$ cat config.mk
export PLATFORM = asap7
export DESIGN_NAME = rdout_acc
export DESIGN_NICKNAME = d
export VERILOG_FILES = /design/src/rtl/rdout_acc.sv
export SDC_FILE = /design/constraint.sdc
export NUM_CORES = 1
export LEC_CHECK = 0
export BUFFER_PORTS_ARGS = -buffer_cell BUFx2_ASAP7_75t_R
export CAP_MARGIN = 5
export CELL_PAD_IN_SITES_DETAIL_PLACEMENT = 0
export CELL_PAD_IN_SITES_GLOBAL_PLACEMENT = 1
export CORE_MARGIN = 1.5
export CORE_UTILIZATION = 34
export CORNER = TC
export CTS_CLUSTER_SIZE = 12
export DETAILED_ROUTE_END_ITERATION = 10
export HOLD_SLACK_MARGIN = 15.0
export PLACE_DENSITY = 0.61
export SLEW_MARGIN = 20
export SYNTH_ARGS = -nofsm -noshare
export SYNTH_HDL_FRONTEND = slang
export SYNTH_SLANG_ARGS = --single-unit
$ cat constraint.sdc
# times in ps, capacitances in fF
create_clock -name clk -period 480 [get_ports clk]
set_input_delay 24 -clock clk [delete_from_list [all_inputs] [get_ports clk]]
set_output_delay 24 -clock clk [all_outputs]
set_load 2 [all_outputs]
$ cat src/rtl/rdout_acc.sv
// rdout_acc: multi-lane readout accumulator.
// Sums NCHUNK signed partial-sum chunks per lane into a wide accumulator,
// clips each lane to QW bits, then holds the result until the consumer takes it.
// Optional feature: define RDOUT_ACC_BIAS_EN to add a per-lane 'bias' input whose
// sign-extended value seeds the accumulators on every clear instead of zero.
module rdout_acc #(
    parameter int QW     = 32,
    parameter int NOUT   = 2,
    parameter int NCHUNK = 16,
    parameter int AW     = QW + $clog2(NCHUNK) + 1
) (
    input  logic                      clk,
    input  logic                      rst_n,
    input  logic                      ce,
    input  logic                      in_valid,
    output logic                      in_ready,
    input  logic [NOUT*QW-1:0]        in_q,
    output logic                      out_valid,
    input  logic                      out_ready,
    output logic [NOUT*QW-1:0]        out_y,
    output logic [NOUT-1:0]           sat,
    output logic [$clog2(NCHUNK)-1:0] chunk_cnt
`ifdef RDOUT_ACC_BIAS_EN
    ,
    input  logic [NOUT*QW-1:0]        bias
`endif
);

    localparam int CW = $clog2(NCHUNK);
    localparam logic [CW-1:0] CNT_LAST = CW'(NCHUNK - 1);

    localparam logic [1:0] ST_ACC  = 2'd0;
    localparam logic [1:0] ST_SAT  = 2'd1;
    localparam logic [1:0] ST_HOLD = 2'd2;

    localparam logic signed [AW-1:0] SAT_MAX = {{(AW-QW+1){1'b0}}, {(QW-1){1'b1}}};
    localparam logic signed [AW-1:0] SAT_MIN = {{(AW-QW+1){1'b1}}, {(QW-1){1'b0}}};

    logic [1:0]             state_q, state_d;
    logic [CW-1:0]          cnt_q, cnt_d;
    logic signed [AW-1:0]   acc_q    [NOUT];
    logic signed [AW-1:0]   acc_d    [NOUT];
    logic signed [AW-1:0]   acc_base [NOUT];
    logic signed [AW-1:0]   acc_clr  [NOUT];
    logic [NOUT*QW-1:0]     out_y_q, out_y_d;
    logic [NOUT-1:0]        sat_q, sat_d;
    logic                   accept;
    logic                   hold_done;

    function automatic logic signed [AW-1:0] sext(input logic [QW-1:0] v);
        return {{(AW-QW){v[QW-1]}}, v};
    endfunction

    assign accept    = ce & in_valid & (state_q == ST_ACC);
    assign hold_done = ce & out_ready & (state_q == ST_HOLD);

`ifdef RDOUT_ACC_BIAS_EN
    logic bias_load_q, bias_load_d;

    // After reset the bias has not been loaded yet; the first enabled cycle loads it
    always_comb begin
        bias_load_d = bias_load_q & ~ce;
    end

    // Pending-bias flag, set by reset and cleared once the bias has been applied
    always_ff @(posedge clk or negedge rst_n) begin
        if (!rst_n) begin
            bias_load_q <= 1'b1;
        end else begin
            bias_load_q <= bias_load_d;
        end
    end
`endif

    // Value each lane returns to on a clear: the bias when built with it, else zero
    always_comb begin
        for (int k = 0; k < NOUT; k++) begin
`ifdef RDOUT_ACC_BIAS_EN
            acc_clr[k] = sext(bias[k*QW +: QW]);
`else
            acc_clr[k] = '0;
`endif
        end
    end

    // Starting point for this cycle's add; a pending bias load replaces the stored sum
    always_comb begin
        for (int k = 0; k < NOUT; k++) begin
`ifdef RDOUT_ACC_BIAS_EN
            acc_base[k] = bias_load_q ? acc_clr[k] : acc_q[k];
`else
            acc_base[k] = acc_q[k];
`endif
        end
    end

    // FSM and chunk counter: the last chunk of a vector wraps the count and moves to SAT
    always_comb begin
        state_d = state_q;
        cnt_d   = cnt_q;
        case (state_q)
            ST_ACC: begin
                if (accept) begin
                    if (cnt_q == CNT_LAST) begin
                        cnt_d   = '0;
                        state_d = ST_SAT;
                    end else begin
                        cnt_d = cnt_q + CW'(1);
                    end
                end
            end
            ST_SAT: begin
                if (ce) begin
                    state_d = ST_HOLD;
                end
            end
            ST_HOLD: begin
                if (hold_done) begin
                    state_d = ST_ACC;
                end
            end
            default: begin
                state_d = ST_ACC;
            end
        endcase
    end

    // Accumulators add sign-extended chunks in ACC and are cleared when a result is taken
    always_comb begin
        for (int k = 0; k < NOUT; k++) begin
            acc_d[k] = acc_q[k];
            if (hold_done) begin
                acc_d[k] = acc_clr[k];
            end else if (ce && (state_q == ST_ACC)) begin
                acc_d[k] = acc_base[k] + (accept ? sext(in_q[k*QW +: QW]) : '0);
            end
        end
    end

    // Clip each wide sum into the QW-bit output range and flag lanes that were clipped
    always_comb begin
        out_y_d = out_y_q;
        sat_d   = sat_q;
        if (ce && (state_q == ST_SAT)) begin
            for (int k = 0; k < NOUT; k++) begin
                if (acc_q[k] > SAT_MAX) begin
                    out_y_d[k*QW +: QW] = SAT_MAX[QW-1:0];
                    sat_d[k]            = 1'b1;
                end else if (acc_q[k] < SAT_MIN) begin
                    out_y_d[k*QW +: QW] = SAT_MIN[QW-1:0];
                    sat_d[k]            = 1'b1;
                end else begin
                    out_y_d[k*QW +: QW] = acc_q[k][QW-1:0];
                    sat_d[k]            = 1'b0;
                end
            end
        end
    end

    // State registers; reset discards any partially accumulated vector
    always_ff @(posedge clk or negedge rst_n) begin
        if (!rst_n) begin
            state_q <= ST_ACC;
            cnt_q   <= '0;
            out_y_q <= '0;
            sat_q   <= '0;
            for (int k = 0; k < NOUT; k++) begin
                acc_q[k] <= '0;
            end
        end else begin
            state_q <= state_d;
            cnt_q   <= cnt_d;
            out_y_q <= out_y_d;
            sat_q   <= sat_d;
            for (int k = 0; k < NOUT; k++) begin
                acc_q[k] <= acc_d[k];
            end
        end
    end

    assign in_ready  = (state_q == ST_ACC);
    assign out_valid = (state_q == ST_HOLD);
    assign out_y     = out_y_q;
    assign sat       = sat_q;
    assign chunk_cnt = cnt_q;

endmodule

$ cat asap7_excerpts/config.mk
# From asap7/config.mk (excerpt)
# The design's config.mk overrides what is set with ?=.
export DONT_USE_CELLS          = *x1p*_ASAP7* *xp*_ASAP7*
export DONT_USE_CELLS          += SDF* ICG*
export IO_PLACER_H             ?= M4
export IO_PLACER_V             ?= M5
export MIN_ROUTING_LAYER       ?= M2
export MIN_CLK_ROUTING_LAYER   ?= M4
export MAX_ROUTING_LAYER       ?= M7
$ cat asap7_excerpts/tech.lef
# From asap7/lef/asap7_tech_1x_201209.lef (excerpt)
LAYER M2
  TYPE ROUTING ;
  DIRECTION HORIZONTAL ;
  WIDTH 0.018 ;
  PITCH 0.045 0.036 ;
END M2
LAYER M3
  TYPE ROUTING ;
  DIRECTION VERTICAL ;
  PITCH 0.036 ;
  WIDTH 0.018 ;
END M3
LAYER M4
  TYPE ROUTING ;
  DIRECTION HORIZONTAL ;
  PITCH 0.048 ;
  WIDTH 0.024 ;
END M4
LAYER M5
  TYPE ROUTING ;
  DIRECTION VERTICAL ;
  PITCH 0.048 ;
  WIDTH 0.024 ;
END M5
LAYER M6
  TYPE ROUTING ;
  DIRECTION HORIZONTAL ;
  PITCH 0.064 ;
  WIDTH 0.032 ;
END M6
LAYER M7
  TYPE ROUTING ;
  DIRECTION VERTICAL ;
  PITCH 0.064 ;
  WIDTH 0.032 ;
  TYPE ROUTING ;
  DIRECTION VERTICAL ;
END M7
# From asap7/lef/asap7sc7p5t_28_R_1x_220121a.lef (excerpt)
SITE asap7sc7p5t
  CLASS CORE ;
  SIZE 0.054 BY 0.270 ;
END asap7sc7p5t
$ cat asap7_excerpts/setRC.tcl
# From asap7/setRC.tcl (excerpt)
# Resistance in kohm and capacitance in fF, per um of wire. Final timing uses extracted values instead.
set_layer_rc -layer M2 -resistance 4.62311E-02 -capacitance 1.84542E-01
set_layer_rc -layer M3 -resistance 3.63251E-02 -capacitance 1.53955E-01
set_layer_rc -layer M4 -resistance 2.03083E-02 -capacitance 1.89434E-01
set_layer_rc -layer M5 -resistance 1.93005E-02 -capacitance 1.71593E-01
set_layer_rc -layer M6 -resistance 1.18619E-02 -capacitance 1.76146E-01
set_layer_rc -layer M7 -resistance 1.25311E-02 -capacitance 1.47030E-01
set_wire_rc -signal -resistance 3.23151E-02 -capacitance 1.73323E-01
set_wire_rc -clock -resistance 5.13971E-02 -capacitance 1.44549E-01
$ cat asap7_excerpts/cells.lib
/* An excerpt, not the whole library; the values are those that the flow read. Cells: for some kinds
   of gate, the type with the most total area after synthesis (run 1). It also covers part of the
   worst setup path after synthesis (run 1). Some of that path's arcs have their delay table, with
   only the index points near the path's slews and loads. Units and nominal conditions, the same in
   each file, are given once. Everything else is left out. */
/* asap7/lib/NLDM/asap7sc7p5t_AO_RVT_TT_nldm_211120.lib.gz */
library (asap7sc7p5t_AO_RVT_TT_nldm_211120) {
  delay_model : table_lookup;
  capacitive_load_unit (1,ff);
  leakage_power_unit : "1pW";
  time_unit : "1ps";
  voltage_unit : "1V";
  nom_temperature : 25;
  nom_voltage : 0.7;
  operating_conditions (PVT_0P7V_25C) {
    process : 1;
    temperature : 25;
    voltage : 0.7;
  }
  lu_table_template (delay_template_7x7_x1) {
    variable_1 : input_net_transition;
    variable_2 : total_output_net_capacitance;
  }
  cell (AO21x1_ASAP7_75t_R) {
    area : 0.08748;
    leakage_power () {
      value : 121.333;
    }
    pin (Y) {
      direction : output;
      function : "(A1 * A2) + (B)";
      max_capacitance : 46.08;
      timing () {
        related_pin : "A2";
        timing_sense : positive_unate;
        timing_type : combinational;
        cell_fall (delay_template_7x7_x1) {
          index_1 ("5, 10, 20");
          index_2 ("0.72, 1.44, 2.88");
          values ( \
            "18.8993, 21.9158, 27.1458", \
            "20.3209, 23.341, 28.467", \
            "23.3386, 26.3504, 31.5679" \
          );
        }
      }
    }
    pin (A1) {
      direction : input;
      capacitance : 0.556025;
    }
    pin (A2) {
      direction : input;
      capacitance : 0.57002;
    }
    pin (B) {
      direction : input;
      capacitance : 0.570737;
    }
  }
}
/* asap7/lib/NLDM/asap7sc7p5t_INVBUF_RVT_TT_nldm_220122.lib.gz */
library (asap7sc7p5t_INVBUF_RVT_TT_nldm_211120) {
  lu_table_template (delay_template_7x7_x1) {
    variable_1 : input_net_transition;
    variable_2 : total_output_net_capacitance;
  }
  cell (BUFx2_ASAP7_75t_R) {
    area : 0.0729;
    pin (Y) {
      direction : output;
      function : "A";
      max_capacitance : 92.16;
      timing () {
        related_pin : "A";
        timing_sense : positive_unate;
        timing_type : combinational;
        cell_rise (delay_template_7x7_x1) {
          index_1 ("40, 80, 160");
          index_2 ("2.88, 5.76, 11.52");
          values ( \
            "31.04, 37.1229, 48.6769", \
            "38.488, 44.615, 56.2311", \
            "48.4698, 54.6971, 66.3408" \
          );
        }
      }
    }
    pin (A) {
      direction : input;
      capacitance : 0.534279;
    }
  }
}
/* asap7/lib/NLDM/asap7sc7p5t_SEQ_RVT_TT_nldm_220123.lib */
library (asap7sc7p5t_SEQ_RVT_TT_nldm_220123) {
  lu_table_template (delay_template_7x7) {
    variable_1 : input_net_transition;
    variable_2 : total_output_net_capacitance;
  }
  cell (DFFASRHQNx1_ASAP7_75t_R) {
    area : 0.37908;
    leakage_power () {
      value : 288.555;
    }
    pin (QN) {
      direction : output;
      function : "IQN";
      max_capacitance : 46.08;
      timing () {
        related_pin : "CLK";
        timing_sense : non_unate;
        timing_type : rising_edge;
        cell_rise (delay_template_7x7) {
          index_1 ("5, 10, 20");
          index_2 ("1.44, 2.88, 5.76");
          values ( \
            "56.4726, 65.0016, 79.1087", \
            "58.1956, 66.7304, 80.8384", \
            "61.5683, 70.0939, 84.197" \
          );
        }
      }
    }
    pin (CLK) {
      direction : input;
      capacitance : 0.462899;
    }
    pin (D) {
      direction : input;
      capacitance : 0.561679;
    }
    pin (RESETN) {
      direction : input;
      capacitance : 0.73979;
    }
    pin (SETN) {
      direction : input;
      capacitance : 1.07945;
    }
    ff (IQN,IQNN) {
      clear : "!SETN";
      clocked_on : "CLK";
      next_state : "!D";
      preset : "!RESETN";
    }
  }
}
/* asap7/lib/NLDM/asap7sc7p5t_SIMPLE_RVT_TT_nldm_211120.lib.gz */
library (asap7sc7p5t_SIMPLE_RVT_TT_nldm_211120) {
  lu_table_template (delay_template_7x7_x1) {
    variable_1 : input_net_transition;
    variable_2 : total_output_net_capacitance;
  }
  cell (AND2x2_ASAP7_75t_R) {
    area : 0.08748;
    leakage_power () {
      value : 149.786;
    }
    pin (Y) {
      direction : output;
      function : "(A * B)";
      max_capacitance : 92.16;
    }
    pin (A) {
      direction : input;
      capacitance : 0.483326;
    }
    pin (B) {
      direction : input;
      capacitance : 0.526322;
    }
  }
  cell (AND5x1_ASAP7_75t_R) {
    area : 0.11664;
    pin (Y) {
      direction : output;
      function : "(A * B * C * D * E)";
      max_capacitance : 368.64;
      timing () {
        related_pin : "A";
        timing_sense : positive_unate;
        timing_type : combinational;
        cell_rise (delay_template_7x7_x1) {
          index_1 ("10, 20, 40, 80");
          index_2 ("5.76, 11.52");
          values ( \
            "56.1739, 79.6921", \
            "58.4816, 82.0331", \
            "63.8205, 87.3879", \
            "71.99, 95.6801" \
          );
        }
      }
    }
    pin (A) {
      direction : input;
      capacitance : 0.515454;
    }
    pin (B) {
      direction : input;
      capacitance : 0.467662;
    }
    pin (C) {
      direction : input;
      capacitance : 0.466734;
    }
    pin (D) {
      direction : input;
      capacitance : 0.468173;
    }
    pin (E) {
      direction : input;
      capacitance : 0.505024;
    }
  }
  cell (XNOR2x2_ASAP7_75t_R) {
    area : 0.16038;
    leakage_power () {
      value : 236.537;
    }
    pin (Y) {
      direction : output;
      function : "(A * B) + (!A * !B)";
      max_capacitance : 92.16;
    }
    pin (A) {
      direction : input;
      capacitance : 0.972655;
    }
    pin (B) {
      direction : input;
      capacitance : 0.940348;
    }
  }
}
; The excerpt's cells in the synthesized netlist (run 1)
[synth_cell_usage]
columns = lib_cell, n, area_um2
row1 = DFFASRHQNx1, 146, 55.346
row2 = AO21x1, 194, 16.971
row3 = XNOR2x2, 91, 14.595
row4 = AND2x2, 140, 12.247
row5 = BUFx2, 77, 5.613
row6 = AND5x1, 48, 5.599
row7 = other types (44), 820, 85.293
row8 = total, 1516, 195.664

; Worst setup path after synthesis (run 1), arc by arc
; Ideal clock, no wire load.
[synth_path_start]
path_kind = register to register
launch_clk_at_ps = 0.0
[synth_arcs]
columns = lib_cell, pins, edge_in_out, input_transition_ps, load_fF, cell_delay_ps
row1 = DFFASRHQNx1, CLK->QN, rise->rise, 0.0, 4.12, 69.3
row2 = BUFx2, A->Y, rise->rise, 49.6, 5.14, 37.6
row3 = AND5x1, A->Y, rise->rise, 27.1, 2.06, 45.2
row4 = XNOR2x2, B->Y, rise->fall, 28.0, 2.78, 43.2
row5 = AND2x2, A->Y, fall->fall, 16.8, 1.11, 23.5
row6 = AO21x1, A2->Y, fall->fall, 9.0, 2.08, 25.3
row7 = AO21x1, A1->Y, fall->fall, 18.6, 2.08, 29.4
row8 = AO21x1, A1->Y, fall->fall, 18.6, 2.96, 32.6
row9 = AO21x1, A1->Y, fall->fall, 24.2, 3.30, 35.3
row10 = OR4x1, C->Y, fall->fall, 26.5, 0.46, 38.8
row11 = AND5x1, D->Y, fall->fall, 12.2, 1.21, 26.3
row12 = OAI22x1, A2->Y, fall->rise, 12.5, 0.56, 11.8
[synth_path_end]
t_arrival_ps = 418.3
t_required_ps = 453.0
slack_ps = 34.6

==> summary.md, run 1 <==
| Metric | Value |
|---|---|
| Worst Clk Skew | `roughly 7.8 ps` |
| Largest net degree at the start of global routing | `58` |
| Die width | `27.0 µm` |
| Unrepaired setup endpoints after global routing | `no` |
| Row count | `~90` |
| Initial drt markers | `320` |
| Avg Inst Size Synth | `0.129 µm²` |
| Vias in the first global route | `between 10000 and 15000` |
| TritonCTS clock tree | `built` |
| PD cells | `~12000 nW/µm²` |
| Primary FF master, synth | `DFFASRHQNx1` |
| Final HPWL DP | `4130 µm` |
| Status | `finished, final reports clean` |
| CTS Buf Count | `17` |
| Final hold violation count | `0` |
| Clock Path Buffers | `2` |
| Number of synthesized register bits | `146` |
| Die H | `27.0 µm` |
| Clock sinks | `146` |
| Global-route wire length before repair | `8230 µm` |
| Share of layout cells above drive strength 1 | `around two fifths` |
| Area after DPL | `216 µm²` |
| Sequential area share after synthesis | `about 28%` |
| Most frequent cells in the layout | `194 x AO21x1, 162 x BUFx2, 160 x INVx1, 146 x DFFASRHQNx1, 146 x TIEHIx1` |
| Layout net count | `1882` |
| Die outline area | `about 730 µm²` |
| VDD IR max | `0.00302 V` |
| Most common cell after layout, fill and taps aside | `AO21x1` |
| Hold WS | `between 20 and 25 ps` |
| Crit Path Class | `register to register` |
| Core Area | `570 µm²` |
| Initial core utilization | `34.3%` |
| WP data arrival | `543 ps` |
| Per-cell routed wire length | `about 2.8 µm` |
| Pins over their slew limit | `0` |
| Worst skew pair latency | `84 ps` |
| Count of cell types in the netlist | `50` |
| M4 wire length | `approximately 400 µm` |
| Layout area overhead | `15.4%` |
| All-Layer GR Usage | `9.01%` |
| Share of synthesized registers carrying an async set or reset | `100%` |
| I/O Buffers | `between 100 and 150` |
| Antenna fix cells | `0` |
| Max_slew headroom | `36.9%` |
| Setup crit start kind | `register` |
| Htree depth | `4` |
| First-pass iteration count of the detailed router | `4` |
| Wl on M2 | `2430 µm` |
| Tot Pwr | `2720 µW` |
| Final Setup Violations | `0` |
| Synthesized instance count | `1516` |
| Clk pin slew, worst setup/hold paths | `14 ps` |
| GP Congestion | `approximately 0.59` |
| Mapped Area | `approximately 200 µm²` |
| Vias per inst | `8.08` |
| Grt total ovfl | `0` |
| Worst Tran Pin Value | `202 ps` |
| Pleak | `0.177 µW` |
| Data required time of the critical path | `552 ps` |
| Root buf cell | `BUFx8` |
| DR DRC count | `0` |
| Critical-path maximum fanout | `23` |
| # Max-Cap Violations | `0` |
| I/O pin cnt | `approximately 140` |
| WL M3 | `around 2600 µm` |
| Setup_tns | `0 ps` |
| Min cycle time layout | `472 ps` |
| Ys Warns | `1` |
| Vias | `16174` |
| Min-Delay Path Class | `primary input to asynchronous set/reset pin` |
| Routed WL | `5600 µm` |
| Max Clock Freq | `2.12 GHz` |
| Final instance area | `226 µm²` |
| CP Capture Type | `register` |
| Finished Core Util | `between 30% and 40%` |
| Final ANT Viol Nets | `0` |
| Final period util | `98.3%` |
[final timing paths]
check / startpoint / endpoint / slack [ps] / depth (start not counted)
min in group clk: out_ready / state_q[1]$_DFFE_PN0P_ / 22 / 6
worst min-delay path: rst_n / sat[0]$_DFFE_PN0P_ / 21 / 5
worst max register to register: state_q[0]$_DFFE_PN0P_ / acc_base[67]$_DFFE_PN0P_ / 8 / 12
worst min register to register: sat[1]$_DFFE_PN0P_ / sat[1]$_DFFE_PN0P_ / 57 / 1
max in group asynchronous: rst_n / out_y[44]$_DFFE_PN0P_ / 386 / 5
worst max-delay path: state_q[0]$_DFFE_PN0P_ / acc_base[67]$_DFFE_PN0P_ / 8 / 12
[synthesized netlist by cell type (18+ instances only)]
| cell | number | area, µm² |
|---|---|---|
| AO21x1 | 194 | 17.0 |
| INVx1 | 160 | 7.00 |
| DFFASRHQNx1 | 146 | 55.3 |
| AND2x2 | 140 | 12.2 |
| XNOR2x2 | 91 | 14.6 |
| BUFx2 | 77 | 5.61 |
| AO32x1 | 63 | 7.35 |
| AND3x1 | 56 | 4.90 |
| OA21x2 | 52 | 5.31 |
| AND5x1 | 48 | 5.60 |
| OA211x2 | 46 | 5.37 |
| NAND2x1 | 44 | 3.85 |
| AOI21x1 | 42 | 4.90 |
| AOI211x1 | 40 | 7.00 |
| NOR2x1 | 38 | 3.32 |
| OAI21x1 | 29 | 3.38 |
| OR3x1 | 29 | 2.54 |
| XOR2x2 | 29 | 4.65 |
| MAJx2 | 26 | 3.41 |
| AO22x1 | 22 | 2.89 |
| BUFx3 | 19 | 1.66 |
| AO221x1 | 18 | 2.62 |
[where the power goes]
| part | internal (µW) | leakage, µW | total, µW | switching, µW |
|---|---|---|---|---|
| Sequential | 597 | 0.0250 | 765 | 168 |
| Clock | 285 | 0.0108 | 465 | 180 |
| Combinational | 731 | 0.141 | 1490 | 764 |
[sequential cells by signal, indices dropped and copies added, names as in the netlist]
signal and cells:
chunk_cnt 4, out_y 64, sat 2, state_q 2, acc_base 74
[stage by stage]
step | cells | setup slack [ps]
floorplan | 1661 | 34.6
global placement | 1942 | 23.1
detailed placement | 1942 | 15.0
CTS | 1997 | 8.73
global route | 2002 | 0.190
finish | 2002 | 8.40
[routing by layer]
layer / up-vias / GRT usage (%) / part of all wire, %
M1: 5915 / - / -
M2: 9268 / 22.2 / 43
M3: 861 / 17.2 / 47
M4: 130 / 2.26 / 7.3
M5: 0 / 2.37 / 2.8
M6: 0 / 0 / 0
M7: - / 0 / 0
[critical path: stages (launching register included)]
cell         delay, ps
DFFASRHQNx1         58
BUFx3               26
BUFx6f              27
AND5x1              56
XNOR2x2             43
AND2x2              24
AO21x1              23
AO22x1              28
OR3x1               37
AO21x1              39
AO21x1              33
XOR2x1              25
AO32x1              31
[logic make-up (layout without fill, tap and decap cells)]
kind of cell | Yosys count | in the layout | synth area share [%]
AOI/OAI and AO/OA | 540 | 540 | 31.6
xor gates and xnor gates | 127 | 127 | 10.5
adders and majority gates | 26 | 26 | 1.74
buffers and inverters | 264 | 429 | 7.82
DFF | 146 | 146 | 28.3
other | 1 | 146 | 0.0224
and+or+nand+nor | 412 | 412 | 20.0
[layout make-up]
class	instances	area [µm²]
flip-flops and latches	146	55.3
tie cells	146	6.39
multi-input cells	1105	125
fillers	2922	344
repair buffers	236	19.6
well taps	176	5.13
clock inverters	9	0.846
clock buffers	23	6.31
inverters	161	7.06
[what timing repair did]
action | 4_1_cts | 5_1_grt
endpoints found under the hold margin | 79 | 0
hold buffers | 23 | 0
setup buffers | 0 | 3
endpoints found under the setup margin | 0 | 7
(Power assumes the default switching activity.)
==> run 2: changes to the inputs <==
--- a/config.mk
+++ b/config.mk
@@ -5,6 +5,7 @@
 export SDC_FILE = /design/constraint.sdc
 export NUM_CORES = 1
 export LEC_CHECK = 0
+export ABC_AREA = 1
 export BUFFER_PORTS_ARGS = -buffer_cell BUFx2_ASAP7_75t_R
 export CAP_MARGIN = 5
 export CELL_PAD_IN_SITES_DETAIL_PLACEMENT = 0
@@ -15,7 +16,7 @@
 export CTS_CLUSTER_SIZE = 12
 export DETAILED_ROUTE_END_ITERATION = 10
 export HOLD_SLACK_MARGIN = 15.0
-export PLACE_DENSITY = 0.61
+export PLACE_DENSITY = 0.62
 export SLEW_MARGIN = 20
 export SYNTH_ARGS = -nofsm -noshare
 export SYNTH_HDL_FRONTEND = slang
==> constraint.sdc (replaced) <==
# times in ps, capacitances in fF
create_clock -name clk -period 571 [get_ports clk]
set_input_delay 28.55 -clock clk [delete_from_list [all_inputs] [get_ports clk]]
set_output_delay 28.55 -clock clk [all_outputs]
set_load 2 [all_outputs]
==> run 2 against run 1 <==
  * Die area grew 1.6%
  * Critical path depth is the same
  * Largest cell class unchanged
  * Combinational power is essentially flat
  * Area after synthesis grew 1.8%
  * Clock skew grew 1.7 ps
==> summary.md, run 2 <==
| Metric | Value |
|---|---|
| WP data arrival | `582 ps (+39 ps)` |
| Setup_tns | `0 ps (unchanged)` |
| Vias | `14869 (-8.1%)` |
| Crit Path Class | `register to register` |
| Max Clock Freq | `1.91 GHz (-10%)` |
| Per-cell routed wire length | `2.35 µm (-16%)` |
| Initial drt markers | `178 (-44%)` |
| I/O Buffers | `140 (unchanged)` |
| Final Setup Violations | `0 (unchanged)` |
| Core Area | `581 µm² (+2.0%)` |
| Min-Delay Path Class | `primary input to register` |
| DP Worst Slack | `87.7 ps (+72.7 ps)` |
| Die H | `27.2 µm (+0.80%)` |
| Pleak | `0.165 µW (-6.8%)` |
| Top delay family on crit path | `simple AND/OR/NAND/NOR gates` |
| Worst Tran Pin Value | `231 ps (+29.2 ps)` |
| Min cycle time layout | `525 ps (+53.1 ps)` |
| Most common cell after layout, fill and taps aside | `INVx1` |
| Vias per inst | `6.80 (-16%)` |
| Critical-path maximum fanout | `52 (+130%)` |
| Ys Warns | `1 (unchanged)` |
| Count of cell types in the netlist | `34 (-32%)` |
| CTS Buf Count | `17 (unchanged)` |
| Grt total ovfl | `0 (unchanged)` |
| TritonCTS clock tree | `built` |
| R2r endpoint | `acc_base[15]$_DFFE_PN0P_` |
| First-pass iteration count of the detailed router | `5 (+1)` |
| Tot Pwr | `2510 µW (-7.7%)` |
| Die width | `27.2 µm (+0.80%)` |
| Root buf cell | `BUFx8` |
| Global-route wire length before repair | `7760 µm (-5.7%)` |
| Buf/Inv on CP | `2 (unchanged)` |
| Number of synthesized register bits | `146 (unchanged)` |
| Final hold violation count | `0 (unchanged)` |
| CP Capture Point | `acc_base[15]$_DFFE_PN0P_` |
| WL M3 | `2330 µm (-11%)` |
| Clk pin slew, worst setup/hold paths | `14 ps (about the same)` |
| VDD IR max | `0.00258 V (-15%)` |
| Hold WS | `20.6 ps (-0.326 ps)` |
| Status | `finished, final reports clean` |
| Layout net count | `2066 (+9.8%)` |
| Row count | `89 (+1.1%)` |
| Largest cells by area after synthesis | `DFFASRHQNx1 28%, AOI21x1 11%, NAND2x1 10%` |
| Routed WL | `5130 µm (-8.4%)` |
| Final ANT Viol Nets | `0 (unchanged)` |
| Stages on the worst setup path | `12 (unchanged)` |
| # Max-Cap Violations | `0 (unchanged)` |
| CP Capture Type | `register` |
| Pins over their slew limit | `0 (unchanged)` |
| Wl on M2 | `2320 µm (-4.4%)` |
| FF-to-FF path depth | `12 (unchanged)` |
| Setup crit start kind | `register` |
| Die outline area | `740 µm² (+1.6%)` |
| Post-synth top area share | `27.8% (-0.50 points)` |
| Htree depth | `4 (unchanged)` |
| Antenna fix cells | `0 (unchanged)` |
| Reg2reg start | `state_q[1]$_DFFE_PN0P_` |
| Max reg flops | `74 (unchanged)` |
| Share of layout cells above drive strength 1 | `22.6% (-16 points)` |
| Largest net degree at the start of global routing | `73 (+26%)` |
| Final period util | `91.9% (-6.4 points)` |
| I/O pin cnt | `141 (unchanged)` |
| Final HPWL DP | `4120 µm (-0.28%)` |
| PD cells | `11000 nW/µm² (-8.5%)` |
| All-Layer GR Usage | `8.50% (-0.51 points)` |
| Origin of the worst setup path | `state_q[1]$_DFFE_PN0P_` |
| Area leader, netlist | `DFFASRHQNx1` |
| Layout area overhead | `14.4%` |
| Setup Fix Bufs, Post-CTS | `0 (unchanged)` |
| Clock sinks | `146 (unchanged)` |
| M4 wire length | `383 µm (-6.6%)` |
| Vias in the first global route | `13508 (-5.1%)` |
| Initial core utilization | `34.3% (-0.080 points)` |
| Data required time of the critical path | `629 ps (+77 ps)` |
| Primary FF master, synth | `DFFASRHQNx1` |
| Avg Inst Size Synth | `0.119 µm² (-8.2%)` |
| Sequential area share after synthesis | `27.8% (-0.50 points)` |
| Max_slew headroom | `27.8% (-9.1 points)` |
| Unrepaired setup endpoints after global routing | `no` |
| Max incr delay on CP | `80 ps (+21 ps)` |
| Finished Core Util | `39.2% (-0.45 points)` |
| Worst Clk Skew | `9.52 ps (+1.74 ps)` |
| Mapped Area | `199 µm² (+1.8%)` |
| Clock Path Buffers | `2 (unchanged)` |
| Worst skew pair latency | `86 ps (+3 ps)` |
| Share of synthesized registers carrying an async set or reset | `100% (unchanged)` |
| Synthesized instance count | `1681 (+11%)` |
| Crit-path cells | `NAND2x2, NOR2x2, BUFx10, NAND2x1, XNOR2x2, NOR2x1, INVx1, OAI21x1, AOI21x1, OAI21x1, XOR2x2, NOR2x1` |
| Top post-synthesis cells by count | `362 x INVx1, 230 x NAND2x1, 182 x AOI21x1` |
| GP Congestion | `0.576 (-2.0%)` |
| Most frequent cells in the layout | `361 x INVx1, 230 x NAND2x1, 182 x AOI21x1, 182 x BUFx2, 150 x NOR2x1` |
| CP max-delay cell | `DFFASRHQNx1` |
| Most instantiated library cell after synthesis | `INVx1` |
| Flop2flop setup slack | `46 ps (+38 ps)` |
| DR DRC count | `0 (unchanged)` |
| Final setup margin | `46.3 ps (+37.9 ps)` |
## run 2: cell count changes after synthesis, sizes merged, moves of 62 or more
cell,previous run,this run
AOI21,42,182
AO21,198,62
OAI21,29,137
AND2,142,49
NAND2,44,268
AO32,63,1
XNOR2,96,13
INV,161,374
BUF,103,39
NOR2,38,161
## run 2: power breakdown
part	switching, µW	total, µW	internal, µW
registers	114	627	513
logic	920	1490	569
clock network	151	399	248
## run 2: cell type report
| class | count | area (µm²) |
|---|---|---|
| clock buffer | 23 | 6.50 |
| clock inverter | 8 | 0.773 |
| fill | 3115 | 354 |
| inverter | 374 | 16.5 |
| multi-input combinational | 1121 | 123 |
| sequential | 146 | 55.3 |
| tap | 178 | 5.19 |
| tie | 146 | 6.39 |
| timing repair buffer | 191 | 14.4 |
## run 2: cell families (layout without fill, tap and decap cells)
logic type	count (synthesis)	after routing	share of synthesized area [%]
AO/OA/AOI/OAI	476	476	27.2
XOR/XNOR	74	74	5.96
adder cells (fa/ha/maj)	3	3	0.198
buffers and inverters	413	596	10.6
flip-flops	146	146	27.8
other	1	146	0.0220
AND/OR/NAND/NOR	568	568	28.2
## run 2: how the worst min path moves through the flow
stage | startpoint | endpoint | slack (ps) | cells after the start
CTS | in_q[44] | acc_base[12]$_DFFE_PN0P_ | 15 | 5
floorplan | rst_n | acc_base[0]$_DFFE_PN0P_ | 7 | 0
global route | in_q[32] | acc_base[0]$_DFFE_PN0P_ | 16 | 6
finish | in_q[1] | acc_base[38]$_DFFE_PN0P_ | 21 | 6
detailed placement | rst_n | out_y[43]$_DFFE_PN0P_ | 46 | 1
global placement | rst_n | out_y[43]$_DFFE_PN0P_ | 45 | 1
## run 2: what timing repair did
item,4_1_cts,5_1_grt
resized for setup,0,0
endpoints found under the hold margin,60,4
hold buffers,39,4
## run 2: worst min-delay path, cell delays in order
cell and delay (ps):
BUFx2 14, BUFx2 21, NAND3x2 14, NAND2x1 16, NAND2x1 9, AND3x1 14
## run 2: metrics by stage
stage / area [µm²] / instances
after floorplan: 206 / 1826
final: 228 / 2187
after global routing: 228 / 2187
after CTS: 228 / 2183
after global placement: 217 / 2113
after detailed placement: 217 / 2113
## run 2: routing by layer
layer / global-route usage, % / part of all wire, %
M7: 0 / 0
M6: 0 / 0
M5: 1.68 / 1.9
M4: 2.70 / 7.5
M3: 15.7 / 45
M2: 21.5 / 45
==> run 3: changes to the inputs <==
--- a/config.mk
+++ b/config.mk
@@ -10,13 +10,13 @@
 export CAP_MARGIN = 5
 export CELL_PAD_IN_SITES_DETAIL_PLACEMENT = 0
 export CELL_PAD_IN_SITES_GLOBAL_PLACEMENT = 1
-export CORE_MARGIN = 1.5
 export CORE_UTILIZATION = 34
 export CORNER = TC
 export CTS_CLUSTER_SIZE = 12
 export DETAILED_ROUTE_END_ITERATION = 10
 export HOLD_SLACK_MARGIN = 15.0
 export PLACE_DENSITY = 0.62
+export RECOVER_POWER = 25
 export SLEW_MARGIN = 20
 export SYNTH_ARGS = -nofsm -noshare
 export SYNTH_HDL_FRONTEND = slang
==> run 3 against run 2 <==
  * The run now ends with slew limit unresolved
  * Combinational power hardly changed
  * Final cell count did not move
  * Wire length is 0.86% higher
  * Maximum frequency decreased by 4.0%
  * Die area decreased by 7.2%
  * Critical endpoint is now acc_base[20]$_DFFE_PN0P_
  * Largest cell class unchanged
==> summary.md, run 3 (same netlist as run 2, synthesis figures left out) <==
| Metric | Value |
|---|---|
| I/O pin cnt | `141 (unchanged)` |
| Global-route wire length before repair | `7810 µm (+0.58%)` |
| Per-cell routed wire length | `2.37 µm (+0.86%)` |
| Finished Core Util | `39.3% (+0.085 points)` |
| Top cell by count, worst path | `NAND2x2` |
| Die width | `26.2 µm (-3.7%)` |
| Max_slew headroom | `-15.9% (-44 points)` |
| Setup_tns | `0 ps (unchanged)` |
| Vias per inst | `6.83 (+0.53%)` |
| Core Area | `580 µm² (-0.22%)` |
| Top delay family on crit path | `simple AND/OR/NAND/NOR gates` |
| Min cycle time layout | `547 ps (+22.1 ps)` |
| PD cells | `11000 nW/µm² (-0.38%)` |
| Vias in the first global route | `13712 (+1.5%)` |
| All-Layer GR Usage | `9.32% (+0.82 points)` |
| First-pass iteration count of the detailed router | `4 (-1)` |
| CP Capture Type | `register` |
| Grt total ovfl | `0 (unchanged)` |
| Largest net degree at the start of global routing | `67 (-8.2%)` |
| GP Congestion | `0.586 (+1.8%)` |
| Share of layout cells above drive strength 1 | `22.7% (+0.15 points)` |
| Worst skew pair latency | `82 ps (-4 ps)` |
| Layout net count | `2068 (+0.097%)` |
| CP max-delay cell | `DFFASRHQNx1` |
| Final hold violation count | `0 (unchanged)` |
| Pleak | `0.165 µW (about the same)` |
| Crit Path Class | `register to register` |
| TritonCTS clock tree | `built` |
| CTS Buf Count | `17 (unchanged)` |
| Vias | `14948 (+0.53%)` |
| Unrepaired setup endpoints after global routing | `no` |
| Most frequent cells in the layout | `361 x INVx1, 228 x NAND2x1, 184 x BUFx2, 182 x AOI21x1, 150 x NOR2x1` |
| VDD IR max | `0.00253 V (-2.1%)` |
| I/O Buffers | `140 (unchanged)` |
| Fill count | `3070 (-1.4%)` |
| Die outline area | `687 µm² (-7.2%)` |
| Final ANT Viol Nets | `0 (unchanged)` |
| Final Setup Violations | `0 (unchanged)` |
| Max Clock Freq | `1.83 GHz (-4.0%)` |
| Initial drt markers | `200 (+12%)` |
| Row count | `89 (unchanged)` |
| Clk pin slew, worst setup/hold paths | `13 ps (about the same)` |
| Clock Path Buffers | `2 (unchanged)` |
| Setup Fix Bufs, Post-CTS | `0 (unchanged)` |
| Data required time of the critical path | `632 ps (+3 ps)` |
| Root buf cell | `BUFx8` |
| Die H | `26.2 µm (-3.7%)` |
| Routed WL | `5170 µm (+0.86%)` |
| Failing checks | `slew limit` |
| Buf/Inv on CP | `2 (unchanged)` |
| Worst Tran Pin Value | `371 ps (+140 ps)` |
| # Max-Cap Violations | `0 (unchanged)` |
| Critical-path maximum fanout | `53 (+1.9%)` |
| Most common cell after layout, fill and taps aside | `INVx1` |
| Min-Delay Path Class | `primary input to register` |
| Initial core utilization | `34.3% (+0.077 points)` |
| Crit-path cells | `NAND2x2, NOR2x2, BUFx10, NAND2x1, XNOR2x2, NOR2x1, NAND2x2, NOR2x1, NAND2x2, INVx2, OAI21x1, AND3x1, OA21x2` |
| Layout area overhead | `14.4% (about the same)` |
| Final HPWL DP | `4150 µm (+0.55%)` |
| Worst Clk Skew | `6.53 ps (-2.99 ps)` |
| Antenna fix cells | `0 (unchanged)` |
| Status | `finished, violations left` |
| WP data arrival | `608 ps (+25 ps)` |
| Htree depth | `4 (unchanged)` |
| Setup crit start kind | `register` |
| Max incr delay on CP | `79 ps (about the same)` |
| DR DRC count | `0 (unchanged)` |
| Final period util | `95.8% (+3.9 points)` |
| Max reg flops | `74 (unchanged)` |
| Pins over their slew limit | `67 (+67)` |
| Clock sinks | `146 (unchanged)` |
## run 3: cell count changes in the layout (fill, tap and decap cells not counted), sizes merged
cell  change
INV       -2
BUF       +2
## run 3: through the flow
stage	hold slack, ps	setup WS, ps	cell area (µm²)	total power, µW	instances
3_3_place_gp	59.2	53.6	218	2120	2114
6_report	20.2	24.2	228	2500	2187
5_1_grt	17.5	5.61	228	2620	2187
4_1_cts	15.8	42.1	228	2520	2187
3_5_place_dp	58.7	48.2	218	2120	2114
2_1_floorplan	7.39	159	206	1860	1826
## run 3: worst min-delay path: stages
cell and delay, ps:
BUFx2 18, NAND3x2 12, NAND2x1 21, XOR2x2 26, NOR2x1 9
## run 3: layout make-up
type / instances / area, µm² / share of cell area, %
Clock buffer: 23 / 6.44 / 2.83
Inverter: 374 / 16.5 / 7.26
Clock inverter: 6 / 0.539 / 0.237
Sequential cell: 146 / 55.3 / 24.3
Tie cell: 146 / 6.39 / 2.80
Tap cell: 178 / 5.19 / 2.28
Multi-Input combinational cell: 1121 / 123 / 54.0
Timing Repair Buffer: 193 / 14.4 / 6.32
## run 3: worst paths after layout
check	slack, ps	start	to	depth (start not counted)
max	24	state_q[1]$_DFFE_PN0P_	acc_base[20]$_DFFE_PN0P_	13
min	20	in_q[50]	acc_base[18]$_DFFE_PN0P_	5
max reg2reg	24	state_q[1]$_DFFE_PN0P_	acc_base[20]$_DFFE_PN0P_	13
min reg2reg	60	sat[1]$_DFFE_PN0P_	sat[1]$_DFFE_PN0P_	1
max in group asynchronous	389	rst_n	acc_base[21]$_DFFE_PN0P_	5
min in group asynchronous	41	rst_n	acc_base[48]$_DFFE_PN0P_	5
## run 3: power breakdown
part	internal (µW)	switching, µW	leakage [µW]
registers	513	118	0.0244
clock network	242	145	0.0107
logic	569	917	0.130
total	1320	1180	0.165
## run 3: timing repair
item	CTS	global route
endpoints found under the hold margin	109	0
hold buffers	44	0
endpoints found under the setup margin	0	16
## run 3: routing by layer
layer	up-vias	track usage, %	part of all wire (%)	wire length, µm
M1	5764	-	-	-
M2	8483	23.7	45	2350
M3	593	17.4	46	2360
M4	108	2.65	6.8	353
M5	0	1.93	2.1	108
M6	0	0	0	0
M7	-	0	0	0
